--- src/rtl/package_settings.sv ---
// Shared system-wide settings for the v6 signal chain.
package package_settings;
  localparam int SIZE_ADC_DATA = 14;
endpackage

--- src/rtl/v6_pulse_pkg.sv ---
// Types and constants for the v6 synthetic pulse source.
package v6_pulse_pkg;
  import package_settings::*;

  typedef enum logic [1:0] {
    IDLE  = 2'd0,
    RISE  = 2'd1,
    DECAY = 2'd2
  } state_t;

  localparam int FRAC_W_DEF = 8;
  localparam int ACC_W      = SIZE_ADC_DATA + FRAC_W_DEF + 1;

  localparam logic [15:0] LFSR_POLY = 16'hB400;
  localparam logic [15:0] LFSR_SEED = 16'hACE1;
endpackage

--- src/rtl/v6_pulse_lfsr.sv ---
// 16-bit Galois LFSR used as a cheap dither source for the pulse generator.
module v6_pulse_lfsr
  import v6_pulse_pkg::*;
(
  input  logic        clk,
  input  logic        reset,
  input  logic        en,
  output logic [15:0] state
);

  always_ff @(posedge clk) begin
    if (reset) begin
      state <= LFSR_SEED;
    end else if (en) begin
      state <= {1'b0, state[15:1]} ^ (state[0] ? LFSR_POLY : 16'h0000);
    end
  end

endmodule

--- src/rtl/v6_pulse_source.sv ---
// Synthetic detector pulse generator (linear rise, exponential decay, pile-up).
// Optional baseline dither when V6_PULSE_SOURCE_NOISE_EN is defined.
module v6_pulse_source
  import package_settings::*;
  import v6_pulse_pkg::*;
#(
  parameter int RISE_SHIFT  = 2,
  parameter int DECAY_SHIFT = 4,
  parameter int PERIOD      = 256,
  parameter int BASELINE    = 100,
  parameter int FRAC_W      = FRAC_W_DEF
) (
  input  logic                     clk,
  input  logic                     reset,
  input  logic                     start,
  input  logic [SIZE_ADC_DATA-1:0] amplitude,
  input  logic [15:0]              n_pulses,
  output logic [SIZE_ADC_DATA-1:0] adc_data,
  output logic                     pulse_strobe,
  output logic                     busy,
  output logic                     done
);

  localparam int AW       = ACC_W + FRAC_W - FRAC_W_DEF;
  localparam int RISE_LEN = 1 << RISE_SHIFT;
  localparam int PC_W     = $clog2(PERIOD);
  localparam int ADC_MAX  = (1 << SIZE_ADC_DATA) - 1;
  localparam logic [AW-1:0] ACC_MAX = '1;

  state_t                   state;
  logic [AW-1:0]            acc;
  logic [AW-1:0]            base;
  logic [PC_W-1:0]          pc;
  logic [15:0]              rem;
  logic [SIZE_ADC_DATA-1:0] amp;

  logic [AW-1:0]            amp_full;
  logic [AW-1:0]            rise_step;
  logic [AW-1:0]            acc_decayed;
  logic [AW-1:0]            rise_base;
  logic signed [31:0]       level;

  function automatic logic [AW-1:0] sat_add(input logic [AW-1:0] a, input logic [AW-1:0] b);
    logic [AW:0] s;
    s = {1'b0, a} + {1'b0, b};
    return s[AW] ? ACC_MAX : s[AW-1:0];
  endfunction

  function automatic logic [SIZE_ADC_DATA-1:0] sat_adc(input logic signed [31:0] v);
    if (v < 0)
      return '0;
    else if (v > ADC_MAX)
      return SIZE_ADC_DATA'(ADC_MAX);
    else
      return v[SIZE_ADC_DATA-1:0];
  endfunction

  always_comb begin
    amp_full    = {1'b0, amp, {FRAC_W{1'b0}}};
    rise_step   = amp_full >> RISE_SHIFT;
    acc_decayed = acc - (acc >> DECAY_SHIFT);
    // The first RISE cycle still holds the pre-pulse level in acc itself.
    rise_base   = (pc == '0) ? acc : base;
  end

`ifdef V6_PULSE_SOURCE_NOISE_EN
  logic [15:0] lfsr;

  v6_pulse_lfsr u_lfsr (
    .clk   (clk),
    .reset (reset),
    .en    (1'b1),
    .state (lfsr)
  );

  always_comb begin
    level = 32'(BASELINE) + 32'(acc[AW-1:FRAC_W]) + 32'(signed'(lfsr[2:0]));
  end
`else
  always_comb begin
    level = 32'(BASELINE) + 32'(acc[AW-1:FRAC_W]);
  end
`endif

  always_ff @(posedge clk) begin
    if (reset) begin
      state        <= IDLE;
      acc          <= '0;
      base         <= '0;
      pc           <= '0;
      rem          <= '0;
      amp          <= '0;
      adc_data     <= SIZE_ADC_DATA'(BASELINE);
      busy         <= 1'b0;
      done         <= 1'b0;
      pulse_strobe <= 1'b0;
    end else begin
      done         <= 1'b0;
      pulse_strobe <= 1'b0;
      adc_data     <= sat_adc(level);

      case (state)
        IDLE: begin
          if (start) begin
            amp <= amplitude;
            if (n_pulses == 16'd0) begin
              done <= 1'b1;
            end else begin
              state        <= RISE;
              busy         <= 1'b1;
              pc           <= '0;
              rem          <= n_pulses;
              pulse_strobe <= 1'b1;
            end
          end
        end

        RISE: begin
          if (pc == '0)
            base <= acc;
          // Land exactly on base+amp so truncated steps never drift the peak.
          if (pc == PC_W'(RISE_LEN - 1)) begin
            acc   <= sat_add(rise_base, amp_full);
            state <= DECAY;
          end else begin
            acc <= sat_add(acc, rise_step);
          end
          pc <= pc + 1'b1;
        end

        DECAY: begin
          if (pc == PC_W'(PERIOD - 1)) begin
            if (rem > 16'd1) begin
              // Residual tail is kept so the next pulse piles up on it.
              rem          <= rem - 16'd1;
              pc           <= '0;
              state        <= RISE;
              pulse_strobe <= 1'b1;
              acc          <= acc_decayed;
            end else begin
              state <= IDLE;
              acc   <= '0;
              pc    <= '0;
              rem   <= '0;
              busy  <= 1'b0;
              done  <= 1'b1;
            end
          end else begin
            acc <= acc_decayed;
            pc  <= pc + 1'b1;
          end
        end

        default: begin
          state <= IDLE;
        end
      endcase
    end
  end

endmodule

--- config.mk ---
export PLATFORM = asap7
export DESIGN_NAME = v6_pulse_source
export DESIGN_NICKNAME = d
export VERILOG_FILES = /design/src/rtl/package_settings.sv /design/src/rtl/v6_pulse_pkg.sv /design/src/rtl/v6_pulse_lfsr.sv /design/src/rtl/v6_pulse_source.sv
export SDC_FILE = /design/constraint.sdc
export NUM_CORES = 1
export LEC_CHECK = 0
export BUFFER_PORTS_ARGS = -buffer_cell BUFx2_ASAP7_75t_R
export CORE_UTILIZATION = 49
export CORNER = TC
export DETAILED_ROUTE_END_ITERATION = 8
export PLACE_DENSITY = 0.66
export SETUP_SLACK_MARGIN = 50.0
export SLEW_MARGIN = 30
export SYNTH_ARGS = -nofsm -noshare
export SYNTH_HDL_FRONTEND = slang
export SYNTH_SLANG_ARGS = --single-unit
--- constraint.sdc ---
# times in ps, capacitances in fF
create_clock -name clk -period 650 [get_ports clk]
set_clock_uncertainty 5 [all_clocks]
set_input_delay 195 -clock clk [delete_from_list [all_inputs] [get_ports clk]]
set_output_delay 195 -clock clk [all_outputs]
set_load 10 [all_outputs]
Word-level counts from Yosys, hierarchy flattened
Cells that the tools add are included.
- bits in registers: 103
- input bits: 33
- output and inout port bits: 17
- word-level logic and storage cells: 80
- add/sub/neg operators: 6
- $lt $le $gt $ge: 3
- equality and inequality tests: 9
- mux-type cells: 39
- reduce and logical (&&, ||, !) cells: 12
- operator list (cell ; count):
    23-bit two-way mux ; 6
    16-bit two-way mux ; 4
    23-bit one-hot mux with 2 select lines ; 1
    16-bit one-hot mux with 2 select lines ; 1
    23-bit by 20-bit adder with 24-bit output ; 1
    23-bit by 22-bit adder with 24-bit output ; 1
    8-bit two-way mux ; 3
    8-bit one-hot mux with 3 select lines ; 1
    23-bit by 19-bit subtractor with 23-bit output ; 1
    7-bit by 15-bit adder with 16-bit output (first input constant) ; 1
    16-bit by 1-bit greater-than comparator with 1-bit output (second input constant) ; 1
    16-bit by 14-bit greater-than comparator with 1-bit output (second input constant) ; 1
    16-bit logical NOT ; 1
    16-bit by 1-bit < comparator with 1-bit output (second input constant) ; 1
    16-bit by 1-bit subtractor with 16-bit output (second input constant) ; 1
    14-bit two-way mux ; 1
    1-bit two-way mux ; 13
    2-bit != test (second input constant) ; 5
    8-bit by 1-bit adder with 8-bit output (second input constant) ; 1
    8-bit by 2-bit equality test with 1-bit output (second input constant) ; 1
    8-bit equality test (second input constant) ; 1
    8-bit logical NOT ; 1
    2-bit two-way mux ; 4
    4-bit AND reduction ; 2
    12 further kinds ; 15

Logic depth before layout (Yosys ltp)
- word-level depth: 6
- gate-level depth with buffers: 19
- depth with buffers taken out: 16

Worst setup path after synthesis
Ideal clock, no wire load.
- kind: register to register
- from: reg pc[4]
- to: reg acc[20]
- setup time: 21.6 ps
- arrival: 536.6 ps
- data required time: 623.4 ps
- slack: 86.9 ps
- stages on the path, launching flop included: 19
- path buffers: 2
- period minus slack after synthesis: 563.1 ps
- cells stage by stage: DFFHQNx1 > AND4x1 > BUFx2 > AND3x4 > BUFx2 > AND2x2 > AO21x1 > INVx1 > FAx1 > INVx1 > MAJx2 > MAJx2 > AO31x2 > AO222x2 > NAND3x1 > XOR2x2 > AO32x1 > AO21x1 > AOI21x1
- cells in the longest elaborated chain, start to end: 6
- elaborated cells between the ends (all ways): 9
- those cells by class: 1 x add/sub; 2 x eq/ne; 5 x mux; 1 x reduce/logical
- RTL lines (element ; RTL line ; source):
    start, declared ; v6_pulse_source.sv:33 ; logic [PC_W-1:0] pc;
    start signal, assigned ; v6_pulse_source.sv:128 ; pc <= pc + 1'b1;
    start signal, assigned ; v6_pulse_source.sv:150 ; pc <= pc + 1'b1;
    8-bit logical NOT ; v6_pulse_source.sv:63 ; rise_base = (pc == '0) ? acc : base;
    23-bit two-way mux ; -- ;
    via rise_base[9] ; v6_pulse_source.sv:40 ; logic [AW-1:0] rise_base;
    23-bit by 22-bit adder with 24-bit output ; v6_pulse_source.sv:45 ; s = {1'b0, a} + {1'b0, b};
    23-bit two-way mux ; v6_pulse_source.sv:46 ; return s[AW] ? ACC_MAX : s[AW-1:0];
    23-bit two-way mux ; v6_pulse_source.sv:122 ; if (pc == PC_W'(RISE_LEN - 1)) begin
    23-bit one-hot mux with 2 select lines ; v6_pulse_source.sv:102 ; case (state)
    end signal, assigned ; v6_pulse_source.sv:123 ; acc <= sat_add(rise_base, amp_full);
    end signal, assigned ; v6_pulse_source.sv:126 ; acc <= sat_add(acc, rise_step);
    end signal, assigned ; v6_pulse_source.sv:139 ; acc <= acc_decayed;
    end, declared ; v6_pulse_source.sv:31 ; logic [AW-1:0] acc;
The timed path passes the listed nets, and every way through them passes these cells.
A chain may end at the register's enable or synchronous reset.

Final worst setup path
- from: reg pc[1]
- to: reg acc[9]
- cells in the longest elaborated chain, start to end: 6
- elaborated cells between the ends (all ways): 9
- those cells by class: 1 x add/sub; 2 x eq/ne; 5 x mux; 1 x reduce/logical
- RTL lines (element ; RTL line):
    8-bit logical NOT ; v6_pulse_source.sv:63
    23-bit two-way mux ; --
    23-bit by 22-bit adder with 24-bit output ; v6_pulse_source.sv:45
    23-bit two-way mux ; v6_pulse_source.sv:46
    23-bit two-way mux ; v6_pulse_source.sv:122
    23-bit one-hot mux with 2 select lines * ; v6_pulse_source.sv:102
Mark *: on every way between the ends. The rest lies on a longest branch, timed or not.

==> flow_summary.toml <==
[detailed_routing]
postRouteAntennaNets = 0
drt_iter0_drc = 264
drcViolationCount = 0
totalWireLength_um = 2610
route.m3.wl_um = 1200
firstDrtPassIters = 4
wl_per_cell_um = 2.34
wl_m4_um = 242
routed_via_density = 7.94
wl_m2_um = 1140
via_count = 8848

[worst_setup_path]
worstPathArrival_ps = 628
critical_path_class = "register to register"
end_kind = "register"
cp_top_family = "compound AO/OA/AOI/OAI gates"
critPathMaxStageDelay_ps = 77
path_buf_inv = 1
required_ps = 698
worst-path-max-fanout = 18
path_common_cell = "OA211x2"
crit_chain = "NAND2x1, OR4x2, AO21x1, OR2x2, OA211x2, OA31x2, OAI21x1, AOI221x1, BUFx3, AO221x1, OA211x2, AOI211x1"
critPathSlowestCell = "DFFHQNx1"
critPathLaunchType = "register"

[sta]
fin_setup_tns_ps = 0
fmax_ghz = 1.72
period_needed_ps = 580
rsz0062_at_grt = "no"
hold_violations = 0
fin_crit_sh_pct = 89.3
setup_viol = 0
worst_slew_pin_slew_ps = 196
drv_slew = 0
slew_headroom_pct = 38.7

[floorplanning]
start_util_pct = 49.6
fp-row-count = 58
die_width_um = 17.8
fp.dieH_um = 17.8
die_area_um2 = 317
ios = 50
core_um2 = 247

[power]
p_leak_nw = 112
ir_worst_vdd_mv = 2.08
pwr_density_cell_nw_per_um2 = 4770

[synthesis]
synthTopCellsByArea = "DFFHQNx1 (25%), XNOR2x2 (9.6%), OA211x2 (6.6%), NAND2x1 (6.1%), AO21x1 (5.4%)"
syn_avg_cell_area_um2 = 0.124
yosysTopAreaCell = "DFFHQNx1"
synth_cells = 987
ys_seq_area_share_pct = 24.5
synth_area_um2 = 122
ys_ff_latch = 103
async_flop_share_pct = 0
ys.flop_type = "DFFHQNx1"
synthDistinctLibCells = 41
syn-num-nets = 1024
synth.top_cell.area_share_pct = 24.5
yosysMostFrequentCell = "DFFHQNx1"
ys_warn_count = 1
synth_common_cells = "DFFHQNx1 (103), INVx1 (87), NAND2x1 (86)"

[clocking]
clkSlewWorstSetupHoldPaths_ps = 33
cts_buffers = 9
root_buffer = "BUFx4"
clockBufferDepth = 2
htreeDepth = 3
cts_tree = "done"
insertion_delay_ps = 69
cts_sinks = 103
cts_setup_buffers = 0

[final_layout]
nFillCells = 1284
area_growth_syn_to_layout_pct = 4.90
fin_cells = 1115
seqCellArea_um2 = 30.0
fin_nets = 1031
n_antenna_cell = 0
multi_input_area_um2 = 82.5
drive_above_1_share_pct = 43.6

[min_path]
hp-class = "register to register"

[flow_run]
drv_cap = 0

[grt]
gr-max-usage-layer = "M2"
grt_max_degree = 31
grt_remaining_overflow = 0
m2_usage_pct = 25.8
grt_pass1_wl_um = 4050
grt_usage_pct = 9.78
grt_pass1_vias = 7799
grt_util_m4_pct = 1.89
m3_usage_pct = 18.6

[placement]
hpwlAfterDp_um = 1950
place_inst = 1099
portBuffers = 49
gp_congestion = 0.594

[outcome]
status = "complete, no violations"
[sequential cells by signal (all words and copies together) (netlist names)]
name	cells
acc	23
base	23
rem	16
adc_data	14
amp	14
pc	8
state	2
busy	1
done	1
pulse_strobe	1
[final timing paths]
kind / startpoint / slack, ps / to / depth (start not counted)
setup / recovery: pc[1]$_SDFFE_PP0P_ / 70 / acc[9]$_SDFFE_PP0P_ / 12
setup reg to reg: pc[1]$_SDFFE_PP0P_ / 70 / acc[9]$_SDFFE_PP0P_ / 12
hold / removal: busy$_SDFFE_PP0P_ / 60 / busy$_SDFFE_PP0P_ / 2
hold reg to reg: busy$_SDFFE_PP0P_ / 60 / busy$_SDFFE_PP0P_ / 2
[per-layer routing]
metal  vias to the layer above  share of wire [%]
M7                           -                  0
M6                           0                  0
M5                           0                1.1
M4                          32                9.3
M3                         518                 46
M2                        4835                 44
M1                        3463                  -
[cells by family after synthesis]
| kind of cell | synth area share, % |
|---|---|
| AND/OR/NAND/NOR | 21.1 |
| flip-flops | 24.5 |
| AO/OA/AOI/OAI | 29.9 |
| adder cells (fa/ha/maj) | 4.63 |
| buffers and inverters | 8.05 |
| XOR/XNOR | 11.8 |
[cell usage in the layout, fill, tap and decap left out, types with 3 or more instances in the layout]
master,count
AND2x2,55
AND3x1,19
AND4x1,14
AO21x1,76
AO221x1,23
AO22x1,12
AO31x2,6
AO32x1,7
AOI211x1,18
AOI21x1,21
AOI221x1,3
AOI22x1,5
BUFx2,49
BUFx3,22
BUFx4,9
DFFHQNx1,103
FAx1,4
INVx1,86
MAJx2,37
NAND2x1,86
NAND3x1,3
NOR2x1,25
NOR3x1,3
OA211x2,69
OA21x2,41
OA22x2,6
OAI21x1,12
OAI22x1,3
OR2x2,33
OR3x1,27
OR4x1,7
OR5x1,4
XNOR2x2,73
XOR2x2,17
[worst reg2reg max path: stages, from the launching register on]
cell	delay (ps)
DFFHQNx1	77
NAND2x1	18
OR4x2	76
AO21x1	49
OR2x2	29
OA211x2	40
OA31x2	31
OAI21x1	24
AOI221x1	68
BUFx3	59
AO221x1	36
OA211x2	37
AOI211x1	16
[cell type report]
type | count | area share [%]
multi-input combinational | 720 | 64.3
sequential | 103 | 23.4
timing repair buffer | 73 | 4.64
inverter | 87 | 2.98
tap | 116 | 2.63
clock buffer | 12 | 1.56
clock inverter | 4 | 0.511
[where the power goes]
group | switching (mW) | internal (mW) | leakage [nW]
Combinational | 0.119 | 0.135 | 85.4
Sequential | 0.0170 | 0.204 | 23.0
Clock | 0.0714 | 0.0665 | 3.39
[repair_timing]
item / in CTS / in global routing
gates cloned: 0 / 0
hold buffers: 0 / 0
gates resized for setup: 1 / 1
setup endpoints to repair: 1 / 3
[through the flow]
stage | utilization [%] | cell area (um2) | total power, mW | worst slack (ps) | hold WS [ps]
6_report | 52.0 | 128 | 0.612 | 69.6 | 60.4
5_1_grt | 52.0 | 128 | 0.630 | 53.5 | 62.7
4_1_cts | 52.0 | 128 | 0.614 | 62.9 | 60.8
3_5_place_dp | 50.9 | 126 | 0.480 | 55.4 | 61.0
3_3_place_gp | 50.7 | 125 | 0.479 | 61.2 | 60.6
2_1_floorplan | - | 122 | 0.455 | 86.9 | 58.5
Power figures use the tool's default switching activity.
